--- config.mk ---
export PLATFORM = asap7
export DESIGN_NAME = segment_fade_chaser_flat
export DESIGN_NICKNAME = d
export VERILOG_FILES = /design/src/rtl/segment_chaser_pkg.sv /design/src/rtl/segment_fade_chaser_if.sv /design/src/rtl/chaser_pwm_channel.sv /design/src/rtl/segment_fade_chaser.sv /design/src/flat_wrapper.sv
export SDC_FILE = /design/constraint.sdc
export NUM_CORES = 1
export LEC_CHECK = 0
export BUFFER_PORTS_ARGS = -buffer_cell BUFx2_ASAP7_75t_R
export CAP_MARGIN = 20
export CORE_ASPECT_RATIO = 0.5
export CORE_MARGIN = 1.5
export CORE_UTILIZATION = 55
export CORNER = TC
export DETAILED_ROUTE_END_ITERATION = 16
export GPL_ROUTABILITY_DRIVEN = 0
export PLACE_DENSITY = 0.73
export REMOVE_ABC_BUFFERS = 1
export SLEW_MARGIN = 20
export SYNTH_ARGS = -nofsm -noshare
export SYNTH_HDL_FRONTEND = slang
export SYNTH_SLANG_ARGS = --single-unit
--- constraint.sdc ---
# times in ps, capacitances in fF
create_clock -name clk -period 335 [get_ports clk]
set_input_delay 0 -clock clk [delete_from_list [all_inputs] [get_ports clk]]
set_output_delay 0 -clock clk [all_outputs]
set_load 10 [all_outputs]
--- src/rtl/segment_chaser_pkg.sv ---
// Shared constants for the segment fade chaser: mode encoding, bounce
// direction type, default figure-8 step map and output polarity values.
package segment_chaser_pkg;

    // Bounce direction; only meaningful while the chaser is in bounce mode.
    typedef enum logic {
        DIR_UP   = 1'b0,
        DIR_DOWN = 1'b1
    } dir_t;

    localparam logic [1:0] MODE_FWD    = 2'b00;
    localparam logic [1:0] MODE_REV    = 2'b01;
    localparam logic [1:0] MODE_BOUNCE = 2'b10;
    localparam logic [1:0] MODE_HOLD   = 2'b11;

    localparam int DEFAULT_SEQ_LEN  = 8;
    localparam int DEFAULT_CH_IDX_W = 3;

    // Figure-8 walk over a 7-segment digit; step 0 sits in the LSBs.
    localparam logic [DEFAULT_SEQ_LEN*DEFAULT_CH_IDX_W-1:0] DEFAULT_SEQ_MAP =
        {3'd5, 3'd6, 3'd2, 3'd3, 3'd4, 3'd6, 3'd1, 3'd0};

    // Output polarity: common anode drives LEDs low, common cathode high.
    localparam bit CA_ACTIVE_LOW  = 1'b1;
    localparam bit CA_ACTIVE_HIGH = 1'b0;

endpackage

--- src/rtl/segment_fade_chaser_if.sv ---
// Control/LED bundle of the segment fade chaser. The master side drives
// speed and mode; the slave side (the chaser) returns the LED drive,
// the step pulse and the current step index.
interface segment_fade_chaser_if #(
    parameter int NUM_CH  = 8,
    parameter int SPEED_W = 3,
    parameter int POS_W   = 3
);
    logic [SPEED_W-1:0] speed;
    logic [1:0]         mode;
    logic [NUM_CH-1:0]  led_out;
    logic               step_tick;
    logic [POS_W-1:0]   position;

    modport master (
        output speed,
        output mode,
        input  led_out,
        input  step_tick,
        input  position
    );

    modport slave (
        input  speed,
        input  mode,
        output led_out,
        output step_tick,
        output position
    );
endinterface

--- src/rtl/chaser_pwm_channel.sv ---
// One LED channel of the fade chaser: brightness register with force/decay,
// optional gamma stage and a registered PWM compare.
// Optional macro SEGMENT_FADE_GAMMA_EN: compare against (b*b) >> BRIGHT_W
// instead of the linear brightness.
module chaser_pwm_channel #(
    parameter int BRIGHT_W = 5
) (
    input  logic                clk,
    input  logic                reset,
    input  logic                i_force,
    input  logic                i_decay,
    input  logic [BRIGHT_W-1:0] i_pwm_cnt,
    output logic                o_raw
);

    logic [BRIGHT_W-1:0] r_bright;
    logic [BRIGHT_W-1:0] w_bright_next;
    logic [BRIGHT_W-1:0] w_level;
    logic                r_raw;

    // Force to full scale wins over the per-step halving.
    always_comb begin
        w_bright_next = r_bright;
        if (i_force) begin
            w_bright_next = '1;
        end else if (i_decay) begin
            w_bright_next = r_bright >> 1;
        end
    end

`ifdef SEGMENT_FADE_GAMMA_EN
    logic [2*BRIGHT_W-1:0] w_square;
    assign w_square = r_bright * r_bright;
    assign w_level  = w_square[2*BRIGHT_W-1:BRIGHT_W];
`else
    assign w_level  = r_bright;
`endif

    // Brightness state and the registered PWM compare.
    always_ff @(posedge clk) begin
        if (reset) begin
            r_bright <= '0;
            r_raw    <= 1'b0;
        end else begin
            r_bright <= w_bright_next;
            r_raw    <= (w_level > i_pwm_cnt);
        end
    end

    assign o_raw = r_raw;

endmodule

--- src/rtl/segment_fade_chaser.sv ---
// Multi-channel LED chaser with a geometric fade trail. Holds the step
// prescaler, the position/direction state machine, the PWM counter and the
// output polarity; one chaser_pwm_channel per LED.
// Optional macro SEGMENT_FADE_GAMMA_EN (in chaser_pwm_channel) enables a
// gamma-corrected PWM compare.
module segment_fade_chaser
    import segment_chaser_pkg::*;
#(
    parameter int NUM_CH     = 8,
    parameter int SEQ_LEN    = DEFAULT_SEQ_LEN,
    parameter int CH_IDX_W   = DEFAULT_CH_IDX_W,
    parameter logic [SEQ_LEN*CH_IDX_W-1:0] SEQ_MAP = DEFAULT_SEQ_MAP,
    parameter int BRIGHT_W   = 5,
    parameter int PRESCALE_W = 24,
    parameter int SPEED_W    = 3,
    parameter bit COMMON_ANODE = CA_ACTIVE_LOW
) (
    input  logic                  clk,
    input  logic                  reset,
    segment_fade_chaser_if.slave  bus
);

    localparam int POS_W = (SEQ_LEN > 1) ? $clog2(SEQ_LEN) : 1;
    localparam logic [POS_W-1:0]  LAST_POS = POS_W'(SEQ_LEN - 1);
    localparam logic [NUM_CH-1:0] POLARITY =
        (COMMON_ANODE == CA_ACTIVE_HIGH) ? '0 : '1;

    logic [SPEED_W-1:0]    r_speed;
    logic [1:0]            r_mode;
    logic [PRESCALE_W-1:0] r_cnt;
    logic [PRESCALE_W-1:0] w_cnt_next;
    logic [PRESCALE_W-1:0] w_period;
    logic                  w_tick;
    logic [POS_W-1:0]      r_pos;
    logic [POS_W-1:0]      w_pos_next;
    dir_t                  r_dir;
    dir_t                  w_dir_next;
    logic                  r_step_tick;
    logic [BRIGHT_W-1:0]   r_pwm_cnt;
    logic [CH_IDX_W-1:0]   w_hot_ch;
    logic [NUM_CH-1:0]     w_raw;

    // Control inputs are sampled once; reset deliberately leaves them alone.
    always_ff @(posedge clk) begin
        r_speed <= bus.speed;
        r_mode  <= bus.mode;
    end

    assign w_period = {r_speed, {(PRESCALE_W-SPEED_W){1'b1}}};
    // >= so a step fires promptly when speed is lowered below the count.
    assign w_tick   = (r_cnt >= w_period);

    // State register: prescaler, step position, bounce direction, PWM counter.
    always_ff @(posedge clk) begin
        if (reset) begin
            r_cnt       <= '0;
            r_pos       <= '0;
            r_dir       <= DIR_UP;
            r_step_tick <= 1'b0;
            r_pwm_cnt   <= '0;
        end else begin
            r_cnt       <= w_cnt_next;
            r_pos       <= w_pos_next;
            r_dir       <= w_dir_next;
            r_step_tick <= w_tick;
            r_pwm_cnt   <= r_pwm_cnt + 1'b1;
        end
    end

    // Next step position/direction; in bounce the end step is visited once.
    always_comb begin
        w_cnt_next = r_cnt + 1'b1;
        w_pos_next = r_pos;
        w_dir_next = r_dir;
        if (w_tick) begin
            w_cnt_next = '0;
            case (r_mode)
                MODE_FWD: w_pos_next = (r_pos == LAST_POS) ? '0 : r_pos + 1'b1;
                MODE_REV: w_pos_next = (r_pos == '0) ? LAST_POS : r_pos - 1'b1;
                MODE_BOUNCE: begin
                    if (SEQ_LEN > 1) begin
                        if (r_dir == DIR_UP) begin
                            if (r_pos == LAST_POS) begin
                                w_pos_next = r_pos - 1'b1;
                                w_dir_next = DIR_DOWN;
                            end else begin
                                w_pos_next = r_pos + 1'b1;
                            end
                        end else begin
                            if (r_pos == '0) begin
                                w_pos_next = r_pos + 1'b1;
                                w_dir_next = DIR_UP;
                            end else begin
                                w_pos_next = r_pos - 1'b1;
                            end
                        end
                    end
                end
                default: w_pos_next = r_pos;
            endcase
        end
    end

    assign w_hot_ch = SEQ_MAP[int'(r_pos)*CH_IDX_W +: CH_IDX_W];

    genvar gi;
    generate
        for (gi = 0; gi < NUM_CH; gi++) begin : g_ch
            chaser_pwm_channel #(
                .BRIGHT_W (BRIGHT_W)
            ) u_ch (
                .clk       (clk),
                .reset     (reset),
                .i_force   (w_hot_ch == CH_IDX_W'(gi)),
                .i_decay   (w_tick),
                .i_pwm_cnt (r_pwm_cnt),
                .o_raw     (w_raw[gi])
            );
        end
    endgenerate

    assign bus.led_out   = w_raw ^ POLARITY;
    assign bus.step_tick = r_step_tick;
    assign bus.position  = r_pos;

endmodule

--- src/flat_wrapper.sv ---
// flat-port wrapper written by rule: the top's interface ports become plain ports
module segment_fade_chaser_flat import segment_chaser_pkg::*;
#(
    parameter int NUM_CH     = 8,
    parameter int SEQ_LEN    = DEFAULT_SEQ_LEN,
    parameter int CH_IDX_W   = DEFAULT_CH_IDX_W,
    parameter logic [SEQ_LEN*CH_IDX_W-1:0] SEQ_MAP = DEFAULT_SEQ_MAP,
    parameter int BRIGHT_W   = 5,
    parameter int PRESCALE_W = 24,
    parameter int SPEED_W    = 3,
    parameter bit COMMON_ANODE = CA_ACTIVE_LOW
)
  (clk, reset, bus_speed, bus_mode, bus_led_out, bus_step_tick, bus_position);
  segment_fade_chaser_if #(.NUM_CH(NUM_CH), .SPEED_W(SPEED_W), .POS_W(3)) bus_i ();
  input  logic clk;
  input  logic reset;
  input wire logic [$bits(bus_i.speed)-1:0] bus_speed;
  input wire logic [$bits(bus_i.mode)-1:0] bus_mode;
  output wire logic [$bits(bus_i.led_out)-1:0] bus_led_out;
  output wire logic [$bits(bus_i.step_tick)-1:0] bus_step_tick;
  output wire logic [$bits(bus_i.position)-1:0] bus_position;
  assign bus_i.speed = bus_speed;
  assign bus_i.mode = bus_mode;
  assign bus_led_out = bus_i.led_out;
  assign bus_step_tick = bus_i.step_tick;
  assign bus_position = bus_i.position;
  segment_fade_chaser #(.NUM_CH(NUM_CH), .SEQ_LEN(SEQ_LEN), .CH_IDX_W(CH_IDX_W), .SEQ_MAP(SEQ_MAP), .BRIGHT_W(BRIGHT_W), .PRESCALE_W(PRESCALE_W), .SPEED_W(SPEED_W), .COMMON_ANODE(COMMON_ANODE)) u_core (.clk(clk), .reset(reset), .bus(bus_i));
endmodule
# Word level (Yosys, flattened, before mapping)

Index checks and enable logic that the tools add are counted.

Multiplexer cells: 25
$lt $le $gt $ge: 9
Divide/modulo/power cells: 0
Multiply operators: 1
Shifts and indexed selects: 1
Equal/unequal tests: 10
Reduce and logical (&&, ||, !) cells: 15
Bitwise gates (word level): 1
$add $sub $neg: 4

Operators by type and width:

| operator                                                    | count |
|---|---|
| two-way mux 5 bit                                           | 16 |
| > comparator 5 bit                                          | 8 |
| indexed part select 24 x 32 -> 3 bit (first input constant) | 1 |
| adder 24 x 1 -> 24 bit (second input constant)              | 1 |
| greater-or-equal comparator 24 bit                          | 1 |
| nonzero test 2 bit                                          | 8 |
| equality test 3 bit (second input constant)                 | 5 |
| two-way mux 3 bit                                           | 5 |
| one-hot mux 3 bit (3 select lines)                          | 1 |
| NOT 8 bit                                                   | 1 |
| equality test 3 x 2 -> 1 bit (second input constant)        | 2 |
| logical NOT 3 bit                                           | 2 |
| adder 5 x 1 -> 5 bit (second input constant)                | 1 |
| multiplier 3 x 2 -> 5 bit (second input constant)           | 1 |
| AND reduction 2 bit                                         | 2 |
| adder 3 x 1 -> 3 bit (second input constant)                | 1 |
| equality test 3 x 1 -> 1 bit (second input constant)        | 1 |
| two-way mux 1 bit                                           | 3 |
| nonzero test 3 bit                                          | 1 |
| subtractor 3 x 1 -> 3 bit (second input constant)           | 1 |
| equality test 2 x 1 -> 1 bit (second input constant)        | 1 |
| equality test 2 bit (second input constant)                 | 1 |
| logical NOT 2 bit                                           | 1 |
| OR reduction 2 bit                                          | 1 |

Memory bits (writable): 0
Output and inout port bits: 12
Bits in registers: 87
Bits in latches: 0
ROM bits: 0
Memories: 0
Bits of input ports: 7

# Logic depth before layout (Yosys ltp)

Word-level depth: 4
Depth in mapped cells: 10

# By module

A second synthesis with hierarchy kept.

Cell total of the unflattened synthesis: 491
Area total of the unflattened synthesis: 64.021 um^2

By module, submodules not included:

| module              | seq. area each (um^2) | times used | area each (um^2) | cells each |
|---|---|---|---|---|
| chaser_pwm_channel  | 1.750                 | 8          | 4.330            | 33 |
| segment_fade_chaser | 12.247                | 1          | 29.379           | 227 |

# Worst setup path after synthesis

No wires, ideal clock.

Path kind: reg2reg
Start point: reg u_core.r_cnt[0]
End point: reg u_core.g_ch[0].u_ch.r_bright[3]
Arrival time: 344.4 ps
Stages on the path, launching flop included: 11
Path slack: -29.7 ps
Required time: 314.7 ps
Cell sequence: DFFHQNx1 -> OR5x1 -> BUFx6f -> OR3x1 -> BUFx6f -> OR3x2 -> AO21x2 -> INVx3 -> BUFx6f -> BUFx12f -> AO221x2

Longest elaborated chain between the ends: 2

RTL lines:

| element                            | RTL line                  | text |
|---|---|---|
| start, declared                    | segment_fade_chaser.sv:30 | `logic [PRESCALE_W-1:0] r_cnt;` |
| start signal, assigned             | segment_fade_chaser.sv:62 | `r_cnt <= w_cnt_next;` |
| greater-or-equal comparator 24 bit | segment_fade_chaser.sv:51 | `assign w_tick = (r_cnt >= w_period);` |
| nonzero test 2 bit (no line)       | -                         |  |
| end signal, assigned               | chaser_pwm_channel.sv:45  | `r_bright <= w_bright_next;` |
| end, declared                      | chaser_pwm_channel.sv:16  | `logic [BRIGHT_W-1:0] r_bright;` |

No other way between the ends.
A chain may end at the register's enable or synchronous reset.

# Worst setup path after layout

Start point: reg u_core.r_cnt[12]
End point: reg u_core.g_ch[3].u_ch.r_bright[1]

Longest elaborated chain between the ends: 2

RTL lines:

| element                            | RTL line |
|---|---|
| greater-or-equal comparator 24 bit | segment_fade_chaser.sv:51 |
| nonzero test 2 bit (no line)       | - |
| end signal, assigned               | chaser_pwm_channel.sv:45 |
| end, declared                      | chaser_pwm_channel.sv:16 |

No other way between the ends.

==> summary.txt <==
Synthesis
  • Cells after Synth: around 420
  • Syn. warnings: 1
  • Synth async-reset ratio: 0
  • Top_reg_cell synth: DFFHQNx1
  • Synth area leader: DFFHQNx1
  • Post-synth top cells: 90 x DFFHQNx1, 53 x INVx1, 32 x AND3x1, 32 x MAJx2, 30 x AND2x2
  • Synth top area cells: DFFHQNx1 45%, MAJx2 7.2%, AO221x2 5.2%
  • Synthesized cell area: approximately 58 um^2
  • Post-synth cell types: 36
  • Most numerous cell in the Yosys netlist: DFFHQNx1
  • FF+latch count, synth: 90
  • Register area share after synthesis: 0.450
  • Yosys top cell area share: 0.450
  • Syn Area/Cell: approximately 0.14 um^2

Cells and area
  • Ratio of cells with drive above 1 in the final layout: 0.432
  • FILL cells: 530
  • Fin cells: roughly 530
  • Post-route cell area: 65.6 um^2
  • Nets: just under 500
  • Area delta synth->final: 12.5%
  • Ant diodes: 0

Setup path
  • Crit path capture type: register
  • Setup CP Type: reg2reg
  • Crit path cell chain: OR4x1, OR5x2, OR3x2, AO21x2, INVx3, AO221x2
  • Worst Path Required: between 300 and 400 ps
  • CP max stage cell: OR5x2
  • CP Launch Type: register
  • Max Fanout on Critical Path: 29
  • Top Family by Delay on Critical Path: simple AND/OR/NAND/NOR gates
  • CP peak stage delay: about 60 ps
  • Worst EP arrival: about 380 ps
  • Bufs and invs on worst path: 1

Global routing
  • Gr ovfl total: 0
  • First-pass GRT wire length: 1540 um
  • Total GRT Usage: 0.0637
  • Vias in the first global route: between 3,000 and 4,000
  • Pin count of the biggest net entering global routing: 33

Timing
  • Least-Margin Pin Slew: between 100 and 150 ps
  • Final hold vios: 0
  • Hold_ws: about 17 ps
  • Worst Slack Setup Final: between 5 and 6 ps
  • Final Max Tran Viols: 0
  • RSZ-0062 raised after global routing: false
  • Min cycle time layout: 330 ps
  • Relative slew slack: 0.583
  • Final period util: 0.984
  • Clk_skew: roughly 4.9 ps
  • Final setup violation count: 0
  • Fmax: between 3 and 4 GHz

Floorplan
  • IO Pins: 19
  • Die area: ~180 um^2
  • Initial Util: 0.572
  • Core Footprint: a little over 100 um^2
  • Placement row count: 26
  • DIE WIDTH: ~18 um
  • Die Y: between 10 and 15 um

Power and ir drop
  • Power density cells: between 8000 and 9000 nW/um^2
  • Worst VDD drop: around 3.4 mV
  • Comb pwr share: 0.055
  • Sequential Power Share: 0.571
  • Sw frac: 0.230
  • LEAKAGE: between 60 and 70 nW
  • P_sw: about 130 uW
  • Clock network fraction of design power: 0.374
  • Internal power: around 440 uW

Detailed routing
  • Antenna-violating nets left: 0
  • Vias per cell: between 7 and 8
  • Drt pass-1 iters: 4
  • DR WL/cell: 1.71 um
  • Drt drc: 0
  • Total wire length: roughly 910 um
  • Initial DRC Count: 118
  • DR vias: 3,750

CTS
  • CTS Root Cell: BUFx4
  • Total CTS buffers: 9
  • CTS tree: done
  • Worst skew pair latency: 65 ps
  • Num Clock Sinks: 90
  • Clock buffer depth: 2
  • Clock Pin Slew Worst Setup and Hold Paths: approximately 29 ps
  • H-tree Lvls: 3

Placement
  • Dpl hpwl: between 600 and 700 um
  • # placed instances: ~490
  • Placement Setup Slack: -0.972 ps
  • Port Buffers: 18
  • Placement Cell Area: 61.0 um^2

Run status
  • Status: complete, no violations

Job
  • Max cap viols: 0

Worst hold path
  • Worst hold path class: in2reg
==> what timing repair did <==
| item | 4_1_cts | 5_1_grt |
|---|---|---|
| resized for setup | 1 | 0 |
| pin swaps | 0 | 3 |
| hold buffers | 28 | 0 |
| setup buffers | 0 | 4 |
| endpoints found under the hold margin | 9 | 0 |
| setup endpoints to repair | 1 | 17 |
==> flip-flops by register name, summed over array words and instances, names as in the netlist, 2 cells and up <==
register                   cells
u_core.g_ch.u_ch.r_bright     40
u_core.r_cnt                  24
u_core.g_ch.u_ch.o_raw         8
u_core.r_pwm_cnt               5
u_core.bus.position            3
u_core.r_speed                 3
u_core.w_hot_ch                3
u_core.r_mode                  2
==> layer usage <==
metal / routed length [um] / global-route usage / up-vias
M1: - / - / 1545
M2: 380 / 0.143 / 2051
M3: 457 / 0.128 / 133
M4: 61 / 0.0257 / 21
M5: 12 / 0.0112 / 0
M6: 0 / 0 / 0
M7: 0 / 0 / -
==> placed cells by master, fill, tap and decap left out, types with 2 or more instances in the layout <==
cell type	instances
AND2x2	30
AND3x1	32
AO21x1	17
AO21x2	2
AO221x1	10
AO221x2	19
AO32x1	3
AOI21x1	3
AOI22x1	2
BUFx2	48
BUFx3	24
BUFx4	9
BUFx6f	2
DFFHQNx1	90
INVx1	53
INVx3	2
MAJx2	32
NAND2x1	20
NOR2x1	7
OA21x2	5
OA22x2	2
OAI21x1	12
OR2x2	9
OR2x4	3
OR3x1	17
OR4x1	4
OR4x2	2
XNOR2x2	2
XOR2x2	8
==> per-stage QoR <==
| step | utilization | total power [mW] | setup TNS [ps] |
|---|---|---|---|
| 6_report | 0.644 | 0.570 | 0 |
| 5_1_grt | 0.644 | 0.585 | 0 |
| 4_1_cts | 0.640 | 0.573 | 0 |
| 3_5_place_dp | 0.598 | 0.365 | -0.972 |
| 3_3_place_gp | 0.598 | 0.364 | 0 |
| 2_1_floorplan | - | 0.357 | -5953 |
==> layout make-up <==
| cell class | count | area (um^2) | area share |
|---|---|---|---|
| clock buffers | 13 | 1.71 | 0.0260 |
| multi-input cells | 249 | 27.5 | 0.419 |
| clock inverters | 3 | 0.539 | 0.00822 |
| flip-flops and latches | 90 | 26.2 | 0.400 |
| repair buffers | 72 | 5.74 | 0.0875 |
| inverters | 54 | 2.39 | 0.0364 |
| well taps | 52 | 1.52 | 0.0231 |
==> power by group through the flow <==
stage	Clock, mW	Combinational, mW	Sequential, mW
floorplan	0	0.0173	0.339
global placement	0	0.0254	0.339
detailed placement	0	0.0260	0.339
CTS	0.216	0.0314	0.325
global route	0.227	0.0330	0.326
finish	0.213	0.0315	0.325
==> path summary, 6_finish.rpt <==
kind                                                       from                         endpoint  slack (ps)  depth (start not counted)
worst max-delay path                           u_core.r_cnt[12]  u_core.g_ch[3].u_ch.r_bright[1]           5                          6
worst min-delay path                                      reset           u_core.bus.position[2]          17                          5
worst min register to register  u_core.g_ch[7].u_ch.r_bright[0]  u_core.g_ch[7].u_ch.r_bright[0]          65                          2
worst max register to register                 u_core.r_cnt[12]  u_core.g_ch[3].u_ch.r_bright[1]           5                          6
==> worst register-to-register path, stage by stage, from the launching register on <==
cell and delay, ps:
DFFHQNx1 57, OR4x1 44, OR5x2 60, OR3x2 46
AO21x2 33, INVx3 28, AO221x2 52
==> logic make-up after synthesis <==
kind of cell | synth area share
simple gates | 0.201
flops | 0.450
compound gates | 0.170
buf+inv | 0.0792
fa+ha+maj | 0.0720
xor+xnor | 0.0275
Power figures use the tool's default switching activity.
